--- src/rtl/serial_subtractor_if.sv ---
// Handshake and operand/result bundle for the bit-serial subtractor.
interface serial_subtractor_if #(
  parameter int WIDTH = 4
);
  logic             start;
  logic [WIDTH-1:0] x;
  logic [WIDTH-1:0] y;
  logic             bin;
  logic             busy;
  logic             done;
  logic [WIDTH-1:0] d;
  logic             bout;
  logic             zero;

  modport master (output start, x, y, bin, input busy, done, d, bout, zero);
  modport slave  (input start, x, y, bin, output busy, done, d, bout, zero);
endinterface

--- src/rtl/serial_subtractor.sv ---
// Bit-serial ripple-borrow subtractor: d = x - y - bin, one bit per cycle
// through a single full-subtractor cell and a borrow flop.
module serial_subtractor #(
  parameter int WIDTH = 4
) (
  input  logic                 clk,
  input  logic                 reset,
  serial_subtractor_if.slave   bus
);
  localparam int CW = (WIDTH > 2) ? $clog2(WIDTH) : 1;

  typedef enum logic [1:0] {IDLE, RUN, DONE} state_t;

  state_t           state, state_nx;
  logic [WIDTH-1:0] a_sr, b_sr, r_sr;
  logic             br;
  logic [CW-1:0]    cnt;
  logic             last;

  logic             busy_q, done_q, bout_q, zero_q;
  logic [WIDTH-1:0] d_q;

  // Full-subtractor cell on the current LSBs
  logic             a, b, s, br_nx;
  logic [WIDTH-1:0] r_nx;

  assign a     = a_sr[0];
  assign b     = b_sr[0];
  assign s     = a ^ b ^ br;
  assign br_nx = (~a & b) | (~(a ^ b) & br);
  assign r_nx  = {s, r_sr[WIDTH-1:1]};
  assign last  = (cnt == CW'(WIDTH - 1));

  // State register
  always_ff @(posedge clk) begin
    if (reset) state <= IDLE;
    else       state <= state_nx;
  end

  // Next-state logic
  always_comb begin
    state_nx = state;
    case (state)
      IDLE:    if (bus.start) state_nx = RUN;
      RUN:     if (last)      state_nx = DONE;
      DONE:    state_nx = IDLE;
      default: state_nx = IDLE;
    endcase
  end

  // Datapath: operand latch, serial shift, result capture; busy/done are
  // registered from the next state so every output comes straight off a flop.
  always_ff @(posedge clk) begin
    if (reset) begin
      a_sr   <= '0;
      b_sr   <= '0;
      r_sr   <= '0;
      br     <= 1'b0;
      cnt    <= '0;
      busy_q <= 1'b0;
      done_q <= 1'b0;
      d_q    <= '0;
      bout_q <= 1'b0;
      zero_q <= 1'b1;
    end else begin
      busy_q <= (state_nx != IDLE);
      done_q <= (state_nx == DONE);
      case (state)
        IDLE: if (bus.start) begin
          a_sr <= bus.x;
          b_sr <= bus.y;
          br   <= bus.bin;
          r_sr <= '0;
          cnt  <= '0;
        end
        RUN: begin
          a_sr <= a_sr >> 1;
          b_sr <= b_sr >> 1;
          r_sr <= r_nx;
          br   <= br_nx;
          cnt  <= cnt + 1'b1;
          // Final bit: publish result including the bit computed this cycle
          if (last) begin
            d_q    <= r_nx;
            bout_q <= br_nx;
            zero_q <= (r_nx == '0);
          end
        end
        default: ;
      endcase
    end
  end

  assign bus.busy = busy_q;
  assign bus.done = done_q;
  assign bus.d    = d_q;
  assign bus.bout = bout_q;
  assign bus.zero = zero_q;
endmodule

--- src/flat_wrapper.sv ---
// flat-port wrapper written by rule: the top's interface ports become plain ports
module serial_subtractor_flat 
#(
  parameter int WIDTH = 4
)
  (clk, reset, bus_start, bus_x, bus_y, bus_bin, bus_busy, bus_done, bus_d, bus_bout, bus_zero);
  serial_subtractor_if #(.WIDTH(WIDTH)) bus_i ();
  input  logic clk;
  input  logic reset;
  input wire logic [$bits(bus_i.start)-1:0] bus_start;
  input wire logic [$bits(bus_i.x)-1:0] bus_x;
  input wire logic [$bits(bus_i.y)-1:0] bus_y;
  input wire logic [$bits(bus_i.bin)-1:0] bus_bin;
  output wire logic [$bits(bus_i.busy)-1:0] bus_busy;
  output wire logic [$bits(bus_i.done)-1:0] bus_done;
  output wire logic [$bits(bus_i.d)-1:0] bus_d;
  output wire logic [$bits(bus_i.bout)-1:0] bus_bout;
  output wire logic [$bits(bus_i.zero)-1:0] bus_zero;
  assign bus_i.start = bus_start;
  assign bus_i.x = bus_x;
  assign bus_i.y = bus_y;
  assign bus_i.bin = bus_bin;
  assign bus_busy = bus_i.busy;
  assign bus_done = bus_i.done;
  assign bus_d = bus_i.d;
  assign bus_bout = bus_i.bout;
  assign bus_zero = bus_i.zero;
  serial_subtractor #(.WIDTH(WIDTH)) u_core (.clk(clk), .reset(reset), .bus(bus_i));
endmodule
--- config.mk ---
export PLATFORM = asap7
export DESIGN_NAME = serial_subtractor_flat
export DESIGN_NICKNAME = d
export VERILOG_FILES = /design/src/rtl/serial_subtractor_if.sv /design/src/rtl/serial_subtractor.sv /design/src/flat_wrapper.sv
export SDC_FILE = /design/constraint.sdc
export NUM_CORES = 1
export LEC_CHECK = 0
export ABC_AREA = 1
export BUFFER_PORTS_ARGS = -buffer_cell BUFx2_ASAP7_75t_R
export CAP_MARGIN = 20
export CORE_MARGIN = 1
export CORE_UTILIZATION = 25
export CORNER = TC
export DETAILED_ROUTE_END_ITERATION = 16
export PLACE_DENSITY_LB_ADDON = 0.1
export SYNTH_ARGS = -nofsm -noshare
export SYNTH_HDL_FRONTEND = slang
export SYNTH_SLANG_ARGS = --single-unit
export TNS_END_PERCENT = 1
--- constraint.sdc ---
# times in ps, capacitances in fF
create_clock -name clk -period 470 [get_ports clk]
set_input_delay 94 -clock clk [delete_from_list [all_inputs] [get_ports clk]]
set_output_delay 94 -clock clk [all_outputs]
set_load 0.5 [all_outputs]
**Yosys cells after proc, flatten, opt, wreduce, memory -nomap -nowiden**

Cells that the tools add are included.
Widths: inputs -> output; s select.

- Word-level logic and storage cells: 42
- Register bits: 25

- Equality and inequality tests: 4
- Add/subtract/negate cells: 1
- Reduce and logical (&&, ||, !) cells: 6
- Mux-type cells: 13
- Bitwise gates (word level): 7

Operators by type and width:

| cell | number |
|---|---|
| $pmux 4 s2 | 3 |
| $mux 4 | 3 |
| $pmux 2 s2 | 2 |
| $mux 2 | 3 |
| $eq 2x2->1 const B | 2 |
| $logic_not 4->1 | 1 |
| $reduce_and 2->1 | 2 |
| $reduce_bool 2->1 | 2 |
| $add 2x1->2 const B | 1 |
| $and 1x1->1 | 2 |
| $eq 2x1->1 const B | 1 |
| $logic_not 2->1 | 1 |
| $ne 2x2->1 const B | 1 |
| $not 1->1 | 2 |
| $pmux 1 s2 | 1 |
| $xor 1x1->1 | 2 |
| $mux 1 | 1 |
| $or 1x1->1 | 1 |

**Depth between registers and ports, before layout**

Gate-level depths: netlist of run 1.

- Word-level depth: 5
- Depth in mapped cells: 6
- Depth with buffers taken out: 5

**Worst setup path before layout of run 1**

OpenSTA, ideal clock, no wires.

- Kind: reg-to-reg
- Start: reg u_core.b_sr[0]
- End: reg u_core.zero_q (netlist: u_core.bus.zero)
- Setup slack: 246.7 ps
- Stages on the path, launching flop included: 6
- Data arrival time: 202.8 ps
- Clock period less this slack: 223.3 ps
- Path through: DFFHQNx1 -> INVx1 -> FAx1 -> NOR3x1 -> NAND2x1 -> NAND2x1

- Word-level cells in the longest chain between the ends: 3

RTL lines:

| what | line | RTL |
|---|---|---|
| from (decl) | serial_subtractor.sv:15 | `logic [WIDTH-1:0] a_sr, b_sr, r_sr;` |
| from (signal assigned) | serial_subtractor.sv:71 | `b_sr <= bus.y;` |
| from (signal assigned) | serial_subtractor.sv:78 | `b_sr <= b_sr >> 1;` |
| $xor 1x1->1 (2 in a row) | serial_subtractor.sv:29 | `assign s = a ^ b ^ br;` |
| named net u_core.s | serial_subtractor.sv:24 | `logic a, b, s, br_nx;` |
| $logic_not 4->1 | serial_subtractor.sv:86 | `zero_q <= (r_nx == '0);` |
| to (signal assigned) | serial_subtractor.sv:86 |  |
| to (decl) | serial_subtractor.sv:20 | `logic busy_q, done_q, bout_q, zero_q;` |

The timed path passes the listed nets, and every way through them passes these cells.
A chain may end at the register's enable or synchronous reset.

==> flow_metrics.tcl, run 1 <==
set metrics [dict create \
    postSynthAreaPerCell_sq_um 0.125 \
    cts_buffer_depth 2 \
    critPathKind "reg2out" \
    io_buffers 19 \
    m4WireLength_um 16 \
    slew_violations 0 \
    skew_ps 3.91 \
    cts_buffers 3 \
    syn_to_final_growth_pct 19.0 \
    fin_setup_tns_ps 0 \
    finalSetupViolations 0 \
    max_clock_freq_mhz 3640 \
    diodes 0 \
    rr_startpoint "u_core.b_sr[0]" \
    drt_first_pass_iters 2 \
    wl_m3_um 129 \
    worst_pin_slew_ps 123 \
    layout_min_cycle_time_ps 275 \
    grt_max_degree 16 \
    clk_pin_slew_worst_paths_ps 42 \
    synth_fa_ha_area_share_pct 1.20 \
    drive_gt1_share_pct 23.1 \
    power_frac_comb_pct 17.9 \
    end_kind "primary output" \
    final_nets 170 \
    cts_hold_buf 0 \
    cts_setup_buffers 0 \
    seqPwrFrac_pct 52.8 \
    post-route-period-util_pct 58.4 \
    synth_fp_nets 150 \
    yosys_warnings 1 \
    viasPerCell 4.91 \
    ys_ff_latch 23 \
    m2Wirelength_um 141 \
    synth_comb_area_leader "compound AO/OA/AOI/OAI gates" \
    critPathRequiredTime_ps 376 \
    final_antenna_net_count 0 \
    drt_iter0_drc 7 \
    hold_viol_final 0 \
    die_w_um 10.3 \
    swShare_pct 29.2 \
    rows 30 \
    core_sq_um 66.5 \
    hpwlAfterDp_um 227 \
    grt_pass1_wl_um 494 \
    rsz0062_at_grt "no" \
    routed_wl_um 296 \
    crit_path_top_delay_cell "DFFHQNx1" \
    fp.dieH_um 10.3 \
    grt_pass1_vias 1048 \
    power_density_nw_per_um2 5780 \
    cp_max_fo 4 \
    peakVddDrop_mv 1.25 \
    cts_tree "built" \
    hp-start "bus_x[0]" \
    root_buffer "BUFx2" \
    netlist_area_sq_um 17.1 \
    insertion_delay_ps 50 \
    cap_violations 0 \
    leakage_nw 15.4 \
    synth_xor_area_share_pct 0 \
    cts_resized 0 \
    grt_util_all_layers_pct 3.63 \
    h-tree-depth 1 \
    via_count 1060 \
    final_cell_count_no_fill 216 \
    gp_congestion 0.495 \
    critPathLaunchType "flip-flop" \
    internal_power_uw 83.1 \
    wl_per_cell_um 1.37 \
    ios 20 \
    cp.arrival_ps 181 \
    synth-compound-area-share_pct 26.3 \
    hold_class "in2reg" \
    startpoint "u_core.state[1]" \
    yosys.area_share.simple_pct 23.3 \
    drc_errors 0 \
    overflow 0 \
    clkPwrFrac_pct 29.3 \
    p_sw_uw 34.3 \
    status "complete, no violations" \
    timing.slew.headroom_pct 61.6 \
    dpl.cell_count 212 \
    worst_path_largest_cell_delay_ps 86 \
    clock-sinks 23 \
    initial_utilization_pct 25.7 \
    dieArea_sq_um 105 \
    syn_inst 137 \
    ys_types 18 \
    ys_seq_area_share_pct 39.3 \
    cp_cell_sequence "INVx3, BUFx2" \
]
[critical path: cells and delay by family (launching register included)]
family / cells / cell delay (ps)
flip-flops: 1 / 86
buffers and inverters: 2 / 44
[sequential cells by signal (all words and copies together), names as in the netlist, 2 cells and up]
register,count
u_core.state,2
u_core.cnt,2
u_core.r_sr,3
u_core.b_sr,4
u_core.a_sr,4
u_core.bus.d,4
[final timing paths]
path	to	slack, ps	depth (start not counted)
max	bus_done	195	2
min	u_core.a_sr[0]	60	3
max reg2reg	u_core.bus.zero	220	5
min reg2reg	u_core.bus.zero	64	3
[cells in the final DEF (no fill, tap or decap), drive strengths merged]
cell,instances
AO21,1
NAND2,32
AOI21,24
FA,1
BUF,23
OA21,2
NOR2,6
INV,29
NOR3,1
OR3,2
DFFHQN,23
OAI21,12
[synthesized netlist by cell type]
cell type / number / area, sq um
NOR2x1: 3 / 0.262
FAx1: 1 / 0.204
BUFx2: 2 / 0.146
AO21x1: 1 / 0.0875
OR3x2: 2 / 0.204
BUFx3: 2 / 0.175
DFFHQNx1: 23 / 6.71
OAI21x1: 12 / 1.40
INVx2: 2 / 0.117
NOR3x1: 1 / 0.160
INVx3: 1 / 0.0729
INVx1: 25 / 1.09
AOI21x1: 24 / 2.80
OA21x2: 2 / 0.204
NOR2x2: 3 / 0.437
NAND2x2: 2 / 0.292
NAND2x1: 30 / 2.62
INVx4: 1 / 0.0875
[area by class of cell]
type                    count  area [sq um]
multi-input cells          81          8.68
inverters                  29          1.37
fillers                   335          46.2
repair buffers             19          1.39
flip-flops and latches     23          6.71
clock buffers               4         0.423
well taps                  60          1.75
[cells by family after synthesis]
kind of cell / after synthesis
DFF: 23
AOI/OAI and AO/OA: 39
and+or+nand+nor: 41
buffers and inverters: 33
adders and majority gates: 1
[power by group through the flow]
stage                     registers, mW  logic, mW  clock network, mW
after floorplan                  0.0646     0.0177                  0
after global placement           0.0647     0.0214                  0
after detailed placement         0.0647     0.0213                  0
after CTS                        0.0621     0.0214             0.0353
after global routing             0.0622     0.0223             0.0363
final                            0.0621     0.0210             0.0344
[routing by layer]
metal  global-route usage [%]  share of wire, %
M2                       8.66                48
M3                       6.37                44
M4                       1.42               5.4
M5                       1.40               2.7
M6                          0                 0
M7                          0                 0
[metrics by stage]
| step | util (%) | worst slack [ps] | instance area [sq um] | power, mW | hold WS, ps |
|---|---|---|---|---|---|
| after global placement | 29.9 | 205 | 19.9 | 0.0861 | 65.1 |
| after detailed placement | 29.9 | 203 | 19.9 | 0.0861 | 65.6 |
| final | 30.5 | 195 | 20.3 | 0.117 | 60.1 |
| after floorplan | - | 247 | 17.1 | 0.0823 | 64.4 |
| after CTS | 30.5 | 193 | 20.3 | 0.119 | 58.8 |
| after global routing | 30.5 | 188 | 20.3 | 0.121 | 58.2 |
(Power assumes the default switching activity.)
==> inputs of run 2 (changes only) <==
Settings changed: ABC_AREA 1 to 0.
Clock period 470 ps to 251 ps, I/O delays scaled along.
==> flow_metrics.tcl, run 2 <==
set metrics [dict create \
    post-synth-top-area-cell "DFFHQNx1" \
    root_buffer "BUFx2" \
    final_nets 140 \
    syn_to_final_growth_pct 19.7 \
    nFillCells 277 \
    yosys_warnings 1 \
    yosysMostFrequentCell "DFFHQNx1" \
    clk_pin_slew_worst_paths_ps 42 \
    place_ws_ps 26.4 \
    slew_violations 0 \
    die_w_um 9.78 \
    postSynthAreaPerCell_sq_um 0.140 \
    grt_pass1_wl_um 421 \
    most-common-layout-cells "DFFHQNx1, BUFx2, INVx1" \
    cts_buffer_depth 2 \
    diodes 0 \
    status "complete, no violations" \
    synth_fp_nets 121 \
    cts_tree "built" \
    core_sq_um 58.4 \
    grt_max_degree 18 \
    wl_per_cell_um 1.38 \
    viasPerCell 5.16 \
    fp.dieH_um 9.78 \
    synth-compound-area-share_pct 25.5 \
    clock-sinks 23 \
    max_clock_freq_mhz 4210 \
    cp_cell_sequence "INVx3, BUFx2" \
    cts_buffers 3 \
    worst_slack_ps 13.7 \
    ys_seq_area_share_pct 44.3 \
    syn_inst 108 \
    worst_path_largest_cell_delay_ps 93 \
    hold_class "in2reg" \
    ys_types 25 \
    synth_xor_area_share_pct 0 \
    skew_ps 5.06 \
    initial_utilization_pct 25.9 \
    cts_resized 0 \
    post-route-period-util_pct 94.5 \
    final_common_cell "DFFHQNx1" \
    rr_worst_depth 5 \
    fin_setup_tns_ps 0 \
    ys_ff_latch 23 \
    gp_congestion 0.479 \
    io_buffers 19 \
    worst_pin_slew_ps 93.5 \
    grt_pass1_vias 949 \
    critPathRequiredTime_ps 201 \
    rsz0062_at_grt "no" \
    synthFlopType "DFFHQNx1" \
    overflow 0 \
    cts_setup_buffers 0 \
    insertion_delay_ps 50 \
    dieArea_sq_um 95.6 \
    layout_min_cycle_time_ps 237 \
    hpwlAfterDp_um 183 \
    ios 20 \
    cp_max_fo 7 \
    final_antenna_net_count 0 \
    min_path_cells 2 \
    utilization_pct 31.0 \
    placed_area_sq_um 17.7 \
    post-route-cell-area_sq_um 18.1 \
    cap_violations 0 \
    drt_iter0_drc 11 \
    yosys-top-cells-area "DFFHQNx1, AOI221x1, NAND2x1" \
    cp.arrival_ps 187 \
    peakVddDrop_mv 2.30 \
    critPathLaunchType "flip-flop" \
    finalSetupViolations 0 \
    crit_path_top_delay_cell "DFFHQNx1" \
    drc_errors 0 \
    via_count 940 \
    drt_first_pass_iters 2 \
    grt_util_all_layers_pct 3.47 \
    hold_viol_final 0 \
    synth_top_area_share_pct 44.3 \
    leakage_nw 14.6 \
    routed_wl_um 251 \
    h-tree-depth 1 \
    yosys.area_share.simple_pct 19.7 \
    netlist_area_sq_um 15.1 \
    timing.slew.headroom_pct 70.8 \
    cts_hold_buf 0 \
    rows 28 \
    critPathKind "reg2out" \
    synth_common_cells "DFFHQNx1, INVx1, NAND2x1" \
    power_density_nw_per_um2 11700 \
    synth_comb_area_leader "compound AO/OA/AOI/OAI gates" \
    async_flop_share_pct 0 \
    end_kind "primary output" \
    synth_fa_ha_area_share_pct 1.35 \
    drive_gt1_share_pct 42.1 \
]
[run 2: critical path: cells and delay by family, from the launching register on]
| family | cells | cell delay (ps) |
|---|---|---|
| flip-flops | 1 | 93 |
| buffers and inverters | 2 | 44 |
[run 2: kinds of logic after synthesis]
| family | Yosys count |
|---|---|
| compound gates | 29 |
| fa+ha+maj | 1 |
| buf+inv | 23 |
| flops | 23 |
| simple gates | 32 |
[run 2: power breakdown]
group / total [mW] / leakage (nW) / switching [mW] / internal [mW]
combinational: 0.0299 / 8.91 / 0.0159 / 0.0139
sequential: 0.119 / 5.12 / 0.00466 / 0.114
clock: 0.0632 / 0.512 / 0.0341 / 0.0291
[run 2: metrics by stage]
stage               cells  hold WS, ps  total power, mW
global placement      178         60.3            0.154
global route          182         18.0            0.219
CTS                   182         18.2            0.215
detailed placement    178         60.0            0.154
floorplan             108         57.9            0.148
finish                182         19.1            0.212
[run 2: metal layers]
layer / global-route usage (%) / vias to the layer above / wire, um
M3: 6.15 / 35 / 111
M2: 7.38 / 496 / 108
M6: 0 / 0 / 0
M5: 1.35 / 0 / 11
M7: 0 / - / 0
M1: - / 398 / -
M4: 2.26 / 11 / 20
[run 2: path summary, 6_finish.rpt]
kind	startpoint	to	slack, ps
min reg2reg	u_core.b_sr[2]	u_core.b_sr[2]	59
max	u_core.state[1]	bus_done	14
max reg2reg	u_core.b_sr[0]	u_core.bus.zero	25
min	reset	u_core.a_sr[0]	19
[run 2: cell type report]
class | count | area [sq um] | share of cell area (%)
Clock buffer | 4 | 0.423 | 2.33
Inverter | 16 | 0.744 | 4.11
Multi-Input combinational cell | 62 | 7.04 | 38.9
Sequential cell | 23 | 6.71 | 37.0
Tap cell | 56 | 1.63 | 9.02
Timing Repair Buffer | 21 | 1.56 | 8.62
==> inputs of run 3 (changes only) <==
Settings changed: BUFFER_PORTS_ARGS -buffer_cell BUFx2_ASAP7_75t_R to default, DONT_BUFFER_PORTS from default to 1.
==> flow_metrics.tcl, run 3 (synthesized netlist as in run 2, its figures left out) <==
set metrics [dict create \
    die_w_um 9.78 \
    leakage_nw 13.1 \
    cts_setup_buffers 0 \
    hold_path_end "u_core.a_sr[1]" \
    slew_violations 0 \
    skew_ps 4.22 \
    syn_to_final_growth_pct 12.5 \
    worst_path_largest_cell_delay_ps 64 \
    rr_startpoint "u_core.b_sr[0]" \
    gp_congestion 0.490 \
    worst_pin_slew_ps 99.3 \
    grt_max_degree 17 \
    cap_violations 0 \
    dieArea_sq_um 95.6 \
    grt_pass1_wl_um 424 \
    wl_m3_um 113 \
    viasPerCell 5.31 \
    end_kind "flip-flop" \
    p_sw_uw 54.4 \
    diodes 0 \
    layout_min_cycle_time_ps 229 \
    final_common_cell "DFFHQNx1" \
    cts_buffers 3 \
    m4WireLength_um 22 \
    seqPwrFrac_pct 56.0 \
    final_cell_count_no_fill 166 \
    post-route-cell-area_sq_um 17.0 \
    ios 20 \
    fin_setup_tns_ps 0 \
    rows 28 \
    cts_buffer_depth 2 \
    cpMostUsedCell "INVx1" \
    power_frac_comb_pct 13.7 \
    placed_area_sq_um 16.5 \
    rr_worst_depth 5 \
    cp_cell_sequence "INVx1, FAx1, INVx1, AND5x1, OR3x2" \
    final_antenna_net_count 0 \
    via_count 882 \
    drive_gt1_share_pct 33.6 \
    max_clock_freq_mhz 4370 \
    hpwlAfterDp_um 189 \
    rrSetupSlack_ps 22 \
    status "complete, no violations" \
    min_path_cells 2 \
    io_buffers 0 \
    final_nets 124 \
    drt_iter0_drc 10 \
    hold_class "in2reg" \
    crit_path_top_delay_cell "DFFHQNx1" \
    cts_tree "built" \
    cp.arrival_ps 269 \
    cp_max_fo 2 \
    hp-start "bus_x[1]" \
    cts_resized 0 \
    post-route-period-util_pct 91.3 \
    overflow 0 \
    h-tree-depth 1 \
    m2Wirelength_um 111 \
    grt_pass1_vias 921 \
    swShare_pct 25.8 \
    root_buffer "BUFx2" \
    peakVddDrop_mv 3.12 \
    rsz0062_at_grt "no" \
    drc_errors 0 \
    grt_util_all_layers_pct 3.52 \
    clk_pin_slew_worst_paths_ps 41 \
    clkPwrFrac_pct 30.3 \
    hold_viol_final 0 \
    internal_power_uw 156 \
    routed_wl_um 260 \
    initial_utilization_pct 25.9 \
    cts_hold_buf 1 \
    critPathKind "reg2reg" \
    clock-sinks 23 \
    finalSetupViolations 0 \
    critPathRequiredTime_ps 291 \
    dpl.cell_count 161 \
    timing.slew.headroom_pct 69.0 \
    routed.top_layer "M5" \
    core_sq_um 58.4 \
    wl_per_cell_um 1.57 \
    insertion_delay_ps 50 \
    r2r_end "u_core.bus.zero" \
    drt_first_pass_iters 3 \
    fp.dieH_um 9.78 \
    most-common-layout-cells "DFFHQNx1, INVx1, NAND2x1" \
    power_density_nw_per_um2 12400 \
    critPathLaunchType "flip-flop" \
]
-- run 3: final cells by class --
cell class / count / area, sq um
multi-input combinational: 62 / 7.04
sequential: 23 / 6.71
inverter: 16 / 0.744
timing repair buffer: 5 / 0.481
clock buffer: 4 / 0.423
fill: 283 / 41.3
tap: 56 / 1.63
-- run 3: through the flow --
step | util, % | total power, mW | worst slack, ps | hold slack [ps]
floorplan | - | 0.148 | 38.1 | 57.9
global placement | 28.3 | 0.151 | 30.9 | 49.3
detailed placement | 28.3 | 0.151 | 26.6 | 49.6
CTS | 29.2 | 0.213 | 20.4 | 2.07
global route | 29.2 | 0.217 | 15.2 | 2.60
finish | 29.2 | 0.211 | 21.9 | 4.17
-- run 3: worst max path at each step --
| stage | startpoint | end | cells past startpoint |
|---|---|---|---|
| after floorplan | u_core.b_sr[0] | u_core.bus.zero | 5 |
| after detailed placement | u_core.b_sr[0] | u_core.bus.zero | 5 |
| final | u_core.b_sr[0] | u_core.bus.zero | 5 |
| after CTS | u_core.b_sr[0] | u_core.bus.zero | 5 |
| after global routing | u_core.b_sr[0] | u_core.bus.zero | 5 |
| after global placement | u_core.b_sr[0] | u_core.bus.zero | 5 |
-- run 3: critical path, delay by kind of cell (launching register included) --
kind / cells / cell delay [ps]
fa+ha+maj: 1 / 57
buf+inv: 2 / 41
flops: 1 / 64
simple gates: 2 / 58
-- run 3: metal layers --
layer  GRT usage, %  up-vias
M1                -      366
M2             7.20      470
M3             6.41       35
M4             2.26       11
M5             1.48        0
M6                0        0
M7                0        -
-- run 3: power groups by stage --
stage	Combinational (mW)	Clock (mW)	Sequential, mW
floorplan	0.0253	0	0.123
global placement	0.0283	0	0.123
detailed placement	0.0283	0	0.123
CTS	0.0292	0.0656	0.118
global route	0.0307	0.0680	0.118
finish	0.0289	0.0637	0.118
